<file path="src/rtl/branch_redirect_pkg.sv">
// branch_redirect_pkg: opcodes, FSM state encoding and branch decode shared by the redirect unit
package branch_redirect_pkg;
  localparam logic [4:0] OP_BEQZ = 5'b01100;
  localparam logic [4:0] OP_BNEZ = 5'b01101;
  localparam logic [4:0] OP_BLTZ = 5'b01110;
  localparam logic [4:0] OP_BGEZ = 5'b01111;
  typedef enum logic [1:0] {
    ST_IDLE     = 2'd0,
    ST_REDIRECT = 2'd1,
    ST_SQUASH   = 2'd2
  } state_t;
  function automatic logic is_branch(input logic [4:0] op);
    return op[4:2] == OP_BEQZ[4:2];
  endfunction
endpackage

</file>
<file path="src/rtl/branch_target_calc.sv">
// branch_target_calc: sign-extends imm8 and adds it to pc_plus2, wrapping silently
module branch_target_calc #(
  parameter int PC_WIDTH = 16
) (
  input  logic [PC_WIDTH-1:0] pc_plus2,
  input  logic [7:0]          imm8,
  output logic [PC_WIDTH-1:0] target
);
  assign target = pc_plus2 + {{(PC_WIDTH-8){imm8[7]}}, imm8};
endmodule

</file>
<file path="src/rtl/branch_redirect.sv">
// branch_redirect: registered PC redirect plus multi-cycle IF/ID and ID/EX squash for taken branches.
// Optional BRANCH_REDIRECT_STATS_EN adds saturating br_count/taken_count outputs.
module branch_redirect
  import branch_redirect_pkg::*;
#(
  parameter int FLUSH_CYCLES = 2,
  parameter int PC_WIDTH     = 16
) (
  input  logic                clk,
  input  logic                rst,
  input  logic                valid_in,
  input  logic                stall,
  input  logic [4:0]          opcode,
  input  logic [PC_WIDTH-1:0] pc_plus2,
  input  logic [7:0]          imm8,
  input  logic                taken,
  output logic                redirect,
  output logic [PC_WIDTH-1:0] redirect_pc,
  output logic                flush_if_id,
  output logic                flush_id_ex,
  output logic                busy
`ifdef BRANCH_REDIRECT_STATS_EN
  ,
  output logic [15:0]         br_count,
  output logic [15:0]         taken_count
`endif
);
  localparam int CW = FLUSH_CYCLES > 1 ? $clog2(FLUSH_CYCLES) : 1;
  state_t state_q, state_d;
  logic [CW-1:0] cnt_q, cnt_d;
  logic [PC_WIDTH-1:0] pc_q, pc_d, target;
  logic br_seen, capture;
  branch_target_calc #(.PC_WIDTH(PC_WIDTH)) u_target (
    .pc_plus2(pc_plus2),
    .imm8(imm8),
    .target(target)
  );
  // Anything arriving while busy is wrong-path and must not be captured or counted
  assign br_seen = valid_in & is_branch(opcode) & !stall & (state_q == ST_IDLE);
  assign capture = br_seen & taken;
  always_comb begin
    state_d = state_q;
    cnt_d = cnt_q;
    pc_d = pc_q;
    if (capture) begin
      state_d = ST_REDIRECT;
      cnt_d = CW'(FLUSH_CYCLES - 1);
      pc_d = target;
    end else if (state_q == ST_REDIRECT) begin
      state_d = cnt_q != '0 ? ST_SQUASH : ST_IDLE;
    end else if (state_q == ST_SQUASH && !stall) begin
      cnt_d = cnt_q - CW'(1);
      state_d = cnt_q == CW'(1) ? ST_IDLE : ST_SQUASH;
    end
  end
  always_ff @(posedge clk) begin
    if (rst) begin
      state_q <= ST_IDLE;
      cnt_q <= '0;
      pc_q <= '0;
    end else begin
      state_q <= state_d;
      cnt_q <= cnt_d;
      pc_q <= pc_d;
    end
  end
  assign redirect = state_q == ST_REDIRECT;
  assign redirect_pc = pc_q;
  assign busy = state_q != ST_IDLE;
  assign flush_if_id = busy;
  assign flush_id_ex = busy;
`ifdef BRANCH_REDIRECT_STATS_EN
  logic [15:0] br_count_q, br_count_d, taken_count_q, taken_count_d;
  always_comb begin
    br_count_d = br_seen && br_count_q != 16'hFFFF ? br_count_q + 16'd1 : br_count_q;
    taken_count_d = capture && taken_count_q != 16'hFFFF ? taken_count_q + 16'd1 : taken_count_q;
  end
  always_ff @(posedge clk) begin
    if (rst) begin
      br_count_q <= '0;
      taken_count_q <= '0;
    end else begin
      br_count_q <= br_count_d;
      taken_count_q <= taken_count_d;
    end
  end
  assign br_count = br_count_q;
  assign taken_count = taken_count_q;
`endif
endmodule
</file>
<file path="config.mk">
export PLATFORM = ihp-sg13g2
export DESIGN_NAME = branch_redirect
export DESIGN_NICKNAME = d
export VERILOG_FILES = /design/src/rtl/branch_redirect_pkg.sv /design/src/rtl/branch_target_calc.sv /design/src/rtl/branch_redirect.sv
export SDC_FILE = /design/constraint.sdc
export NUM_CORES = 1
export LEC_CHECK = 0
export CORE_AREA = 20 20 99 102
export CTS_CLUSTER_SIZE = 6
export DETAILED_ROUTE_END_ITERATION = 10
export DIE_AREA = 0 0 119 122
export DONT_BUFFER_PORTS = 1
export PLACE_DENSITY = 0.64
export SYNTH_ARGS = -nofsm -noshare
export SYNTH_HDL_FRONTEND = slang
export SYNTH_HIERARCHICAL = 1
export SYNTH_SLANG_ARGS = --single-unit
</file>
<file path="constraint.sdc">
create_clock -name clk -period 1.8 [get_ports clk]
set_clock_uncertainty 0.15 [all_clocks]
set_input_delay 0.36 -clock clk [delete_from_list [all_inputs] [get_ports clk]]
set_output_delay 0.36 -clock clk [all_outputs]
set_load 0.02 [all_outputs]
</file>
Word level (Yosys, flattened, before mapping)
Cells that the tools add are included.
Storage, ports and cells
  flip-flop bits (word level): 19
  output and inout port bits: 20
  logic and storage cells: 31
  input port bits: 34
Operators by class
  add/sub/neg operators: 2
  mux-type cells: 8
  bitwise gates (word level): 4
  eq/ne operators: 4
  reduce and logical (&&, ||, !) cells: 9
Operators with widths (count)
  adder 16 bit: 1
  two-way mux 2 bit: 4
  nonzero test 2 bit: 3
  bitwise AND 1 bit: 4
  two-way mux 1 bit: 4
  equality test 3 x 2 -> 1 bit (second input constant): 1
  nonzero test 3 bit: 1
  equality test 2 x 1 -> 1 bit (second input constant): 1
  equality test 2 bit (second input constant): 1
  zero test 2 bit: 1
  inequality test 2 x 1 -> 1 bit (second input constant): 1
  AND reduction 2 bit: 1
  OR reduction 2 bit: 1
  logical AND 1 bit: 1
  zero test 1 bit: 1
  subtractor 1 bit (second input constant): 1

Depth between registers and ports, before layout
Gate-level depths: netlist (run 1).
  depth in word-level cells: 7
  mapped depth: 9
  depth with buffers taken out: 8

Modules after synthesis
The synthesis (run 1) kept the hierarchy.
By module, submodules not included
  branch_redirect: sequential area each 930.8 µm², cells an instance 92, instances 1, area each 1710.9 µm²
  branch_target_calc: sequential area each 0.0 µm², cells an instance 82, instances 1, area each 959.8 µm²

Least setup slack after synthesis (run 1)
OpenSTA, ideal clock, no wires.
  path type: input -> register
  from: in pc_plus2[4]
  to: reg pc_q[13], in the netlist redirect_pc[13]
  setup slack: 0.281 ns
  cell stages on the path: 9
  path buffers: 1
  arrival: 1.247 ns
  path through: or2_1 and2_1 a221oi_1 a21oi_2 buf_8 mux2_1 xor2_1 nand2_2 a21oi_2
Between the ends
  cells in the longest elaborated chain, start to end: 1
RTL lines
  start: declaration: RTL line branch_redirect.sv:14  | input logic [PC_WIDTH-1:0] pc_plus2,
  adder 16 bit: RTL line branch_target_calc.sv:9  | assign target = pc_plus2 + {{(PC_WIDTH-8){imm8[7]}}, imm8};
  net target[13]: RTL line branch_redirect.sv:31  | logic [PC_WIDTH-1:0] pc_q, pc_d, target;
  end signal: assignment: RTL line branch_redirect.sv:64  | pc_q <= pc_d;
  end: declaration: RTL line branch_redirect.sv:31
The timed path passes the listed nets, and every way through them passes these cells.
A chain may end at the register's enable or synchronous reset.

Final worst setup path (run 1)
  from: in imm8[0]
  to: reg pc_q[9], in the netlist redirect_pc[9]
Between the ends
  cells in the longest elaborated chain, start to end: 1
RTL lines
  start: declaration: RTL line branch_redirect.sv:15  | input logic [7:0] imm8,
  adder 16 bit: RTL line branch_target_calc.sv:9
  net target[9]: RTL line branch_redirect.sv:31
The timed path passes the listed nets, and every way through them passes these cells.

==> results of run 1 <==
[area by class of cell]
cell class	instances	share of cell area, %
clock buffer	5	2.64
tie	19	5.01
sequential	19	33.8
multi-input combinational	143	56.5
timing repair buffer	5	1.45
clock inverter	1	0.198
inverter	2	0.395
[worst max path at each step]
stage               slack (ns)         from                      endpoint
detailed placement        0.03      imm8[0]   redirect_pc[9]$_SDFFE_PP0P_
global route              0.14      imm8[0]   redirect_pc[9]$_SDFFE_PP0P_
global placement          0.07      imm8[0]   redirect_pc[9]$_SDFFE_PP0P_
finish                    0.24      imm8[0]   redirect_pc[9]$_SDFFE_PP0P_
CTS                       0.23      imm8[0]   redirect_pc[9]$_SDFFE_PP0P_
floorplan                 0.28  pc_plus2[4]  redirect_pc[13]$_SDFFE_PP0P_
[cells in the mapped netlist (2+ instances only)]
master     n
a21oi_1   14
a21oi_2   11
a22oi_1    2
and2_1     5
buf_1      2
buf_4      4
buf_8      2
dfrbpq_1  19
inv_1      2
mux2_1     8
nand2_1   31
nand2_2   10
nand2b_1   4
nand3_1    4
nor2_1     9
nor2b_1    2
nor2b_2    4
o21ai_1    3
or2_1      3
xnor2_1   15
xor2_1     8
[metrics by stage]
step | utilization, % | hold slack, ns
CTS | 46.3 | 0.0693
finish | 46.3 | 0.0672
detailed placement | 45.0 | 0.196
global route | 46.3 | 0.0651
global placement | 45.0 | 0.175
floorplan | - | 0.163
[per-layer routing]
metal	routed length [µm]	vias to the layer above
Metal1	-	610
Metal2	2980	478
Metal3	1900	12
Metal4	36	0
Metal5	0	-
[sequential cells by signal (all words and copies together) (netlist names)]
register     flops
redirect_pc     16
state_q          2
cnt_q            1
[worst reg2reg max path: stages (launching register included)]
cell and delay (ns):
dfrbpq_1 0.21, nor2_2 0.10, and4_1 0.28, buf_2 0.19
nand2_1 0.10, a21oi_1 0.07
[power by group through the flow]
stage	Sequential [mW]	Clock, mW	Combinational, mW
final	0.578	0.195	0.0969
after global placement	0.584	0	0.0923
after global routing	0.577	0.220	0.106
after CTS	0.578	0.202	0.0965
after detailed placement	0.585	0	0.0960
after floorplan	0.584	0	0.0963
[cell families (layout without fill, tap and decap cells)]
| kind of cell | count (synthesis) | count (layout) | share of synthesized area [%] |
|---|---|---|---|
| simple gates | 80 | 80 | 26.8 |
| xor+xnor | 23 | 23 | 12.5 |
| mux | 8 | 8 | 5.43 |
| compound gates | 32 | 32 | 13.6 |
| other cells | 1 | 19 | 0.272 |
| flops | 19 | 19 | 34.9 |
| buf+inv | 11 | 13 | 6.59 |
==> impl_results.md, run 1 <==
- DR WL/cell: 25.3 µm
- TritonRoute pass-1 iters: 4
- Initial drt markers: 47
- First-pass GRT wire length: 7410 µm
- Worst-Skew Late Latency: 0.19 ns
- Most common cell after layout, fill and taps aside: nand2_1
- DRT Wirelength: 4910 µm
- Pre-CTS WS: 0.0297 ns
- Gr usage total: 4.80%
- CTS max path bufs: 2
- IO Count: 54
- Final critical-path required period: 1.56 ns
- Final instance area: 2750 µm²
- Pleak: 206 nW
- Combinational power share: 11.1%
- Final Slew Violations: 0
- Cell total after placement: 188
- HP Class: in2reg
- DRC viols: 0
- Synth area leaders: dfrbpq_1 35%, nand2_1 8.4%, xnor2_1 8.2%
- Metal4 usage: 0%
- Busiest grt layer: Metal2
- Switching power: 142 µW
- # hold bufs at CTS: 0
- Distinct cells, synth: 33
- Synth warn: 4
- R2r worst-path depth: 5
- R2R Path Start: state_q[0]$_SDFFE_PP0P_
- Synth area leader: dfrbpq_1
- Depth of the worst hold-timing path: 1
- Prevailing post-synth register cell: dfrbpq_1
- Final hold violation count: 0
- Tap cells: 0
- Clk sink count: 19
- Clock network fraction of design power: 22.4%
- Netlist Area Pre-Place: 2670 µm²
- Most frequent cells in the layout: 31 x nand2_1, 19 x dfrbpq_1, 19 x tiehi
- Antenna Violating Nets Remaining: 0
- Synthesis-to-finish area growth: 3.13%
- Total number of vias: 1100
- H-tree depth: 2
- Syn avg cell area: 15.3 µm²
- Buffers & Inverters on Critical Path: 1
- Via density: 5.67
- Yosys top cell area share: 34.9%
- Grt total ovfl: 0
- Mapped Cells: 174
- Sequential standard cell area: 931 µm²
- Layout cell share with drive strength beyond 1: 18.0%
- Post-CTS setup buffer count: 0
- CORE AREA: 5950 µm²
- WP depth: 9
- Placed wire-length estimate: 4210 µm
- Startpoint Class: primary input
- RSZ-0062 raised after global routing: false
- Cell area after placement: 2680 µm²
- Sequential power share: 66.5%
- Worst slew margin: 89.1%
- CTS buffer count: 5
- Critical Path RT: 1.72 ns
- Post_cts resized: 0
- Pins over their fanout limit: 0
- Max cap viols: 0
- Die X: 119 µm
- Clk pin slew, worst setup/hold paths: 0.04 ns
- Die Y: 122 µm
- Crit Reg-Reg Endpoint: redirect_pc[7]$_SDFFE_PP0P_
- Seq/Total Area, Yosys: 34.9%
- Slowest stage delay, CP: 0.19 ns
- Flops & latches, synth: 19
- Multi-input logic area: 1560 µm²
- Largest net degree at the start of global routing: 20
- Hold Crit Endpoint: redirect_pc[9]$_SDFFE_PP0P_
- Grt Metal2 use: 13.4%
- Maximum VDD drop: 3.16 mV
- Hold_sp: rst
- Final Wtd Congestion: 0.517
- Nets: 229
- Count of input and output buffers: 0
- Crit Path Max Fanout: 8
- Diodes inserted: 0
- Power Density: 316 nW/µm²
- Status: finished clean
- TritonCTS clock tree: done
- Design Power: 870 µW
- Non-Filler Instances: 194
- Worst-path cell chain: a22oi_1 > nor3_2 > a221oi_1 > a21oi_2 > buf_2 > mux2_1 > xnor2_1 > nand2_2 > a21oi_2
- Die ar.: 14500 µm²
- Tcrit/Tclk final: 86.8%
- TNS Setup: 0 ns
- Metal3 usage: 6.80%
- Initial Util: 44.9%
- Worst Slack Setup Final: 0.238 ns
- Row count: 20
- Vias in the first global route: 1159
- FILL cells: 374
- Final setup fails: 0
- Initial antenna violation count: 0
- Achievable clock frequency: 640 MHz
- Setup CP Type: in2reg
- CP arrival: 1.48 ns
- Root Buffer: buf_4
- CP max-delay cell: mux2_1
- Worst reg2reg setup slack: 0.59 ns
- Worst Max-Slew Pin Slew: 0.274 ns
- Sw frac: 16.3%
- Critical Path End Type: register
- Pint: 728 µW
- Kind of cell adding the most delay to the critical path: compound AO/OA/AOI/OAI gates
- Most common cell on crit path: a21oi_2
(Power assumes the default switching activity.)
==> inputs of run 2 (changes only) <==
--- a/config.mk
+++ b/config.mk
@@ -5,12 +5,14 @@
 export SDC_FILE = /design/constraint.sdc
 export NUM_CORES = 1
 export LEC_CHECK = 0
-export CORE_AREA = 20 20 99 102
+export CORE_AREA = 20 20 110 91
+export CTS_BUF_LIST = sg13g2_buf_8 sg13g2_buf_16
 export CTS_CLUSTER_SIZE = 6
 export DETAILED_ROUTE_END_ITERATION = 10
-export DIE_AREA = 0 0 119 122
+export DIE_AREA = 0 0 130 111
 export DONT_BUFFER_PORTS = 1
-export PLACE_DENSITY = 0.64
+export GPL_TIMING_DRIVEN = 0
+export PLACE_DENSITY = 0.65
 export SYNTH_ARGS = -nofsm -noshare
 export SYNTH_HDL_FRONTEND = slang
 export SYNTH_HIERARCHICAL = 1
==> impl_results.md, run 2 (same netlist as run 1, synthesis figures left out) <==
- Setup CP Type: in2reg (unchanged)
- Metal4 usage: 0.167% (was 0%)
- Total number of vias: 1173 (was 1100)
- Most frequent cells in the layout: 31 x nand2_1, 19 x dfrbpq_1, 19 x tiehi (unchanged)
- Worst-path cell chain: a22oi_1 > nor3_2 > a221oi_1 > a21oi_2 > buf_8 > buf_2 > mux2_1 > xor2_1 > nand2_2 > a21oi_2 (was a22oi_1 > nor3_2 > a221oi_1 > a21oi_2 > buf_2 > mux2_1 > xnor2_1 > nand2_2 > a21oi_2)
- Pre-CTS WS: -0.0903 ns (was 0.0297 ns)
- Non-Filler Instances: 204 (was 194)
- TritonCTS clock tree: done (unchanged)
- Initial antenna violation count: 0 (unchanged)
- Crit Path Max Fanout: 8 (unchanged)
- Power Density: 340 nW/µm² (was 316 nW/µm²)
- Most common cell after layout, fill and taps aside: nand2_1 (unchanged)
- Final Slew Violations: 0 (unchanged)
- Worst slew margin: 89.7% (was 89.1%)
- Pins over their fanout limit: 0 (unchanged)
- CTS buffer count: 5 (unchanged)
- Clk pin slew, worst setup/hold paths: 0.02 ns (was 0.04 ns)
- Row count: 18 (was 20)
- Nets: 239 (was 229)
- Placed wire-length estimate: 4360 µm (was 4210 µm)
- Root Buffer: buf_8 (was buf_4)
- Grt total ovfl: 0 (unchanged)
- Diodes inserted: 0 (unchanged)
- Initial drt markers: 58 (was 47)
- TritonRoute pass-1 iters: 4 (unchanged)
- Slowest stage delay, CP: 0.17 ns (was 0.19 ns)
- Startpoint Class: primary input (unchanged)
- RSZ-0062 raised after global routing: false (unchanged)
- Critical Path End Type: register (unchanged)
- Metal3 usage: 7.36% (was 6.80%)
- IO Count: 54 (unchanged)
- HP Class: reg2reg (was in2reg)
- Cell area after placement: 2840 µm² (was 2680 µm²)
- CP max-delay cell: a221oi_1 (was mux2_1)
- Vias in the first global route: 1217 (was 1159)
- First-pass GRT wire length: 8110 µm (was 7410 µm)
- Antenna Violating Nets Remaining: 0 (unchanged)
- CORE AREA: 6110 µm² (was 5950 µm²)
- Sw frac: 16.6% (was 16.3%)
- H-tree depth: 2 (unchanged)
- Kind of cell adding the most delay to the critical path: compound AO/OA/AOI/OAI gates (unchanged)
- Final core utilization: 48.6% (was 46.3%)
- Cell total after placement: 198 (was 188)
- Worst Slack Setup Final: 0.132 ns (was 0.238 ns)
- Die Y: 111 µm (was 122 µm)
- Pleak: 210 nW (was 206 nW)
- Final Wtd Congestion: 0.544 (was 0.517)
- Die ar.: 14400 µm² (was 14500 µm²)
- Status: finished clean (unchanged)
- CP arrival: 1.53 ns (was 1.48 ns)
- Final critical-path required period: 1.67 ns (was 1.56 ns)
- Design Power: 1.01 mW (was 870 µW)
- Gr usage total: 5.11% (was 4.80%)
- Final hold slack: 0.195 ns (was 0.0672 ns)
- FILL cells: 369 (was 374)
- Die X: 130 µm (was 119 µm)
- Multi-input logic area: 1560 µm² (unchanged)
- Clock network fraction of design power: 31.3% (was 22.4%)
- Grt Metal2 use: 13.9% (was 13.4%)
- Synthesis-to-finish area growth: 11.2% (was 3.13%)
- CTS max path bufs: 2 (unchanged)
- Worst Max-Slew Pin Slew: 0.259 ns (was 0.274 ns)
- Tap cells: 0 (unchanged)
- Largest net degree at the start of global routing: 9 (was 20)
- Tcrit/Tclk final: 92.6% (was 86.8%)
- Critical Path RT: 1.66 ns (was 1.72 ns)
- Sequential power share: 57.5% (was 66.5%)
- Final instance area: 2970 µm² (was 2750 µm²)
- Layout cell share with drive strength beyond 1: 20.1% (was 18.0%)
- Switching power: 167 µW (was 142 µW)
- Pint: 841 µW (was 728 µW)
- DRT Wirelength: 5070 µm (was 4910 µm)
- Via density: 5.75 (was 5.67)
- Worst-Skew Late Latency: 0.14 ns (was 0.19 ns)
- DRC viols: 0 (unchanged)
- Busiest grt layer: Metal2 (unchanged)
- Achievable clock frequency: 600 MHz (was 640 MHz)
- Combinational power share: 11.2% (was 11.1%)
- DR WL/cell: 24.8 µm (was 25.3 µm)
- Sequential standard cell area: 931 µm² (unchanged)
- Final hold violation count: 0 (unchanged)
- Buffers & Inverters on Critical Path: 2 (was 1)
- Initial Util: 43.7% (was 44.9%)
- Count of input and output buffers: 0 (unchanged)
- Most common cell on crit path: a21oi_2 (unchanged)
- Number of flip-flops in the largest register: 16 (unchanged)
- # hold bufs at CTS: 0 (unchanged)
- Maximum VDD drop: 3.05 mV (was 3.16 mV)
- Post-CTS setup buffer count: 0 (unchanged)
- TNS Setup: 0 ns (unchanged)
- Post_cts resized: 0 (unchanged)
- Final setup fails: 0 (unchanged)
- Clk sink count: 19 (unchanged)
- Max cap viols: 0 (unchanged)
-- run 2: layout make-up --
type / count / share of cell area, %
multi-input cells: 143 / 52.4
plain buffers: 9 / 5.56
clock buffers: 5 / 3.97
flip-flops and latches: 19 / 31.3
tie cells: 19 / 4.64
repair buffers: 6 / 1.53
clock inverters: 1 / 0.183
inverters: 2 / 0.367
-- run 2: worst paths after layout --
path	start	endpoint	slack (ns)	cells past startpoint
worst min-delay path	state_q[0]$_SDFFE_PP0P_	state_q[0]$_SDFFE_PP0P_	0.19	2
worst max register to register	state_q[1]$_SDFFE_PP0P_	redirect_pc[13]$_SDFFE_PP0P_	0.41	8
worst max-delay path	imm8[0]	redirect_pc[13]$_SDFFE_PP0P_	0.13	10
worst min register to register	state_q[0]$_SDFFE_PP0P_	state_q[0]$_SDFFE_PP0P_	0.19	2
-- run 2: power by group through the flow --
| stage | registers [mW] | clock network, mW | logic (mW) |
|---|---|---|---|
| 2_1_floorplan | 0.584 | 0 | 0.0963 |
| 3_3_place_gp | 0.584 | 0 | 0.106 |
| 3_5_place_dp | 0.584 | 0 | 0.111 |
| 4_1_cts | 0.580 | 0.325 | 0.112 |
| 5_1_grt | 0.579 | 0.344 | 0.124 |
| 6_report | 0.579 | 0.316 | 0.113 |
-- run 2: worst register-to-register path, stage by stage, from the launching register on --
cell,delay (ns)
dfrbpq_1,0.23
nor2b_2,0.06
nand4_1,0.06
buf_4,0.09
buf_1,0.17
buf_4,0.15
buf_1,0.15
nand2_1,0.12
a21oi_2,0.08
-- run 2: metal layers --
metal | vias to the layer above | wire, µm | part of all wire [%]
Metal5 | - | 0 | 0
Metal4 | 0 | 123 | 2.4
Metal3 | 24 | 2070 | 41
Metal1 | 634 | - | -
Metal2 | 515 | 2870 | 57
==> inputs of run 3 (changes only) <==
--- a/config.mk
+++ b/config.mk
@@ -5,14 +5,15 @@
 export SDC_FILE = /design/constraint.sdc
 export NUM_CORES = 1
 export LEC_CHECK = 0
-export CORE_AREA = 20 20 110 91
+export ABC_AREA = 1
+export CORE_AREA = 20 20 114 94
 export CTS_BUF_LIST = sg13g2_buf_8 sg13g2_buf_16
 export CTS_CLUSTER_SIZE = 6
 export DETAILED_ROUTE_END_ITERATION = 10
-export DIE_AREA = 0 0 130 111
+export DIE_AREA = 0 0 134 114
 export DONT_BUFFER_PORTS = 1
 export GPL_TIMING_DRIVEN = 0
-export PLACE_DENSITY = 0.65
+export PLACE_DENSITY = 0.64
 export SYNTH_ARGS = -nofsm -noshare
 export SYNTH_HDL_FRONTEND = slang
 export SYNTH_HIERARCHICAL = 1
==> impl_results.md, run 3 <==
- R2R Path Start: state_q[1]$_SDFFE_PP0P_ (unchanged)
- Antenna Violating Nets Remaining: 0 (unchanged)
- TNS Setup: -0.888 ns (was 0 ns)
- Metal4 wire length: 46 µm (was 123 µm)
- Cell area after placement: 3060 µm² (was 2840 µm²)
- Initial Util: 45.2% (was 43.7%)
- Worst reg2reg setup slack: 0.42 ns (was 0.41 ns)
- Synth area leaders: dfrbpq_1 32%, nand2_1 10%, nor2_2 9.8% (was dfrbpq_1 35%, nand2_1 8.4%, xnor2_1 8.2%)
- Initial antenna violation count: 0 (unchanged)
- Achievable clock frequency: 502 MHz (was 600 MHz)
- Tcrit/Tclk final: 111% (was 92.6%)
- Worst Slack Setup Final: -0.191 ns (was 0.132 ns)
- Setup CP Type: in2reg (unchanged)
- Kind of cell adding the most delay to the critical path: simple AND/OR/NAND/NOR gates (was compound AO/OA/AOI/OAI gates)
- Max cap viols: 0 (unchanged)
- Startpoint Class: primary input (unchanged)
- Initial drt markers: 65 (was 58)
- Count of input and output buffers: 0 (unchanged)
- Multi-input logic area: 1700 µm² (was 1560 µm²)
- Final Slew Violations: 0 (unchanged)
- Die Y: 114 µm (was 111 µm)
- Buffers & Inverters on Critical Path: 2 (unchanged)
- First-pass GRT wire length: 9300 µm (was 8110 µm)
- R2r worst-path depth: 8 (unchanged)
- DRT Wirelength: 5910 µm (was 5070 µm)
- Final critical-path required period: 1.99 ns (was 1.67 ns)
- Syn avg cell area: 12.6 µm² (was 15.3 µm²)
- Diodes inserted: 0 (unchanged)
- Final instance area: 3490 µm² (was 2970 µm²)
- Power Density: 316 nW/µm² (was 340 nW/µm²)
- Via density: 4.97 (was 5.75)
- Metal2 wire length: 3280 µm (was 2870 µm)
- Synthesis-to-finish area growth: 21.2% (was 11.2%)
- Worst-Skew Late Latency: 0.14 ns (about the same)
- Largest net degree at the start of global routing: 9 (unchanged)
- Number of flip-flops in the largest register: 16 (unchanged)
- Prevailing post-synth register cell: dfrbpq_1 (unchanged)
- Final hold violation count: 0 (unchanged)
- Root Buffer: buf_8 (unchanged)
- Nets: 327 (was 239)
- Clk pin slew, worst setup/hold paths: 0.03 ns (was 0.02 ns)
- DR WL/cell: 20.2 µm (was 24.8 µm)
- Placed wire-length estimate: 4460 µm (was 4360 µm)
- Most common cell in the netlist: nand2_1 (unchanged)
- Final Wtd Congestion: 0.513 (was 0.544)
- Worst slew margin: 90.6% (was 89.7%)
- Yosys top cell area share: 32.3% (was 34.9%)
- Flops & latches, synth: 19 (unchanged)
- Mapped Cells: 229 (was 174)
- Die ar.: 15300 µm² (was 14400 µm²)
- Tap cells: 0 (unchanged)
- Final core utilization: 54.8% (was 48.6%)
- Seq/Total Area, Yosys: 32.3% (was 34.9%)
- Worst Max-Slew Pin Slew: 0.236 ns (was 0.259 ns)
- Row count: 18 (unchanged)
- Hold Crit Endpoint: state_q[0]$_SDFFE_PP0P_ (unchanged)
- Hold_sp: rst (was state_q[0]$_SDFFE_PP0P_)
- Crit Reg-Reg Endpoint: redirect_pc[0]$_SDFFE_PP0P_ (was redirect_pc[13]$_SDFFE_PP0P_)
- H-tree depth: 2 (unchanged)
- FILL cells: 399 (was 369)
- Crit Path Max Fanout: 3 (was 8)
- IO Count: 54 (unchanged)
- Worst-path cell chain: nand2_2 > o21ai_1 > buf_1 > nand2_2 > nand2_2 > nand2_2 > nand2_2 > nand2_2 > nand2_2 > nand2_2 > nand3_1 > nand3_1 > nand2_2 > nand3_1 > nand2_2 > nand3_1 > nand2_2 > nand2_2 > nand3_1 > nand2_1 > inv_1 > nand3_1 > nand2_1 > nor2_2 (was a22oi_1 > nor3_2 > a221oi_1 > a21oi_2 > buf_8 > buf_2 > mux2_1 > xor2_1 > nand2_2 > a21oi_2)
- RSZ-0062 raised after global routing: true (was false)
- TritonRoute pass-1 iters: 4 (unchanged)
- Synth area leader: dfrbpq_1 (unchanged)
- Critical Path End Type: register (unchanged)
- Vias in the first global route: 1553 (was 1217)
- Depth of the worst hold-timing path: 1 (was 2)
- Most common cell after layout, fill and taps aside: buf_1 (was nand2_1)
- Total number of vias: 1452 (was 1173)
- Grt total ovfl: 0 (unchanged)
- Most common cell on crit path: nand2_2 (was a21oi_2)
- Status: complete, but fails checks (was finished clean)
- Cell total after placement: 253 (was 198)
- DRC viols: 0 (unchanged)
- CTS max path bufs: 2 (unchanged)
- Failing checks: setup timing
- Final setup fails: 7 (was 0)
- Distinct cells, synth: 21 (was 33)
- CP max-delay cell: nand3_1 (was a221oi_1)
- CP arrival: 1.87 ns (was 1.53 ns)
- Gr usage total: 5.63% (was 5.11%)
- Most frequent cells in the layout: 36 x buf_1, 31 x inv_1, 27 x nor2_2, 27 x nand2_2, 27 x nand2_1 (was 31 x nand2_1, 19 x dfrbpq_1, 19 x tiehi)
- Layout cell share with drive strength beyond 1: 24.7% (was 20.1%)
- CTS buffer count: 5 (unchanged)
- CORE AREA: 6370 µm² (was 6110 µm²)
- HP Class: in2reg (was reg2reg)
- Non-Filler Instances: 292 (was 204)
- Critical Path RT: 1.68 ns (was 1.66 ns)
- Maximum VDD drop: 1.69 mV (was 3.05 mV)
- Metal3 wire len: 2590 µm (was 2070 µm)
- Pins over their fanout limit: 0 (unchanged)
- Die X: 134 µm (was 130 µm)
- TritonCTS clock tree: done (unchanged)
- Sequential standard cell area: 931 µm² (unchanged)
- Netlist Area Pre-Place: 2880 µm² (was 2670 µm²)
- Synth warn: 4 (unchanged)
- Pleak: 193 nW (was 210 nW)
- Clk sink count: 19 (unchanged)
- Commonest cells in the synthesized netlist: 40 x nand2_1, 30 x inv_1, 26 x nand3_1, 26 x nor2_2 (was 31 x nand2_1, 19 x dfrbpq_1, 15 x xnor2_1, 14 x a21oi_1, 11 x a21oi_2)
- Slowest stage delay, CP: 0.13 ns (was 0.17 ns)
run 3: changes by cell type after synthesis, sizes merged, moves of 2 or more:
| cell | before | now |
|---|---|---|
| o21ai | 3 | 7 |
| xor2 | 8 | 19 |
| nand2b | 4 | 1 |
| and2 | 5 | 0 |
| a21oi | 25 | 3 |
| mux2 | 8 | 0 |
| nor2 | 10 | 43 |
| and4 | 2 | 0 |
| or2 | 3 | 0 |
| nand2 | 41 | 54 |
| xnor2 | 15 | 7 |
| nand3 | 4 | 26 |
| inv | 2 | 32 |
run 3: what timing repair did:
item / 4_1_cts / 5_1_grt
gates resized for setup: 7 / 12
hold endpoints to repair: 0 / 0
setup buffers: 41 / 11
endpoints found under the setup margin: 4 / 10
pin swaps: 5 / 8
hold buffers: 0 / 0
run 3: kinds of logic after synthesis:
kind of cell | Yosys count | synth area share, %
simple gates | 132 | 40.5
buf+inv | 40 | 10.3
xor+xnor | 26 | 13.1
flops | 19 | 32.3
compound gates | 11 | 3.53
other cells | 1 | 0.252
run 3: worst max path at each step:
stage | start | endpoint | slack (ns) | cells past startpoint
after floorplan | imm8[0] | redirect_pc[15]$_SDFFE_PP0P_ | -0.11 | 23
after global placement | imm8[0] | redirect_pc[15]$_SDFFE_PP0P_ | -0.30 | 23
after detailed placement | imm8[0] | redirect_pc[15]$_SDFFE_PP0P_ | -0.33 | 23
after CTS | pc_plus2[0] | redirect_pc[15]$_SDFFE_PP0P_ | -0.13 | 23
after global routing | imm8[0] | redirect_pc[15]$_SDFFE_PP0P_ | -0.35 | 24
final | imm8[0] | redirect_pc[15]$_SDFFE_PP0P_ | -0.19 | 24
run 3: area by class of cell:
cell class / instances / area share (%)
Timing Repair Buffer: 39 / 8.78
Clock buffer: 5 / 3.38
Inverter: 32 / 5.09
Clock inverter: 1 / 0.156
Sequential cell: 19 / 26.7
Buffer: 8 / 3.38
Multi-Input combinational cell: 169 / 48.6
Tie cell: 19 / 3.95
run 3: routing by layer:
metal	share of wire, %	up-vias	track usage, %
Metal2	55	622	14.6
Metal4	0.78	0	0
Metal3	44	10	8.77
Metal5	0	-	0
Metal1	-	820	-
run 3: where the power goes:
part	switching (mW)	internal [mW]
combinational	0.109	0.0945
sequential	0.00485	0.578
clock	0.111	0.206
run 3: through the flow:
stage	setup WS (ns)	power (mW)	hold slack [ns]
3_3_place_gp	-0.303	0.742	0.167
4_1_cts	-0.132	1.10	0.120
5_1_grt	-0.347	1.15	0.116
3_5_place_dp	-0.326	0.746	0.178
2_1_floorplan	-0.106	0.720	0.155
6_report	-0.191	1.10	0.124
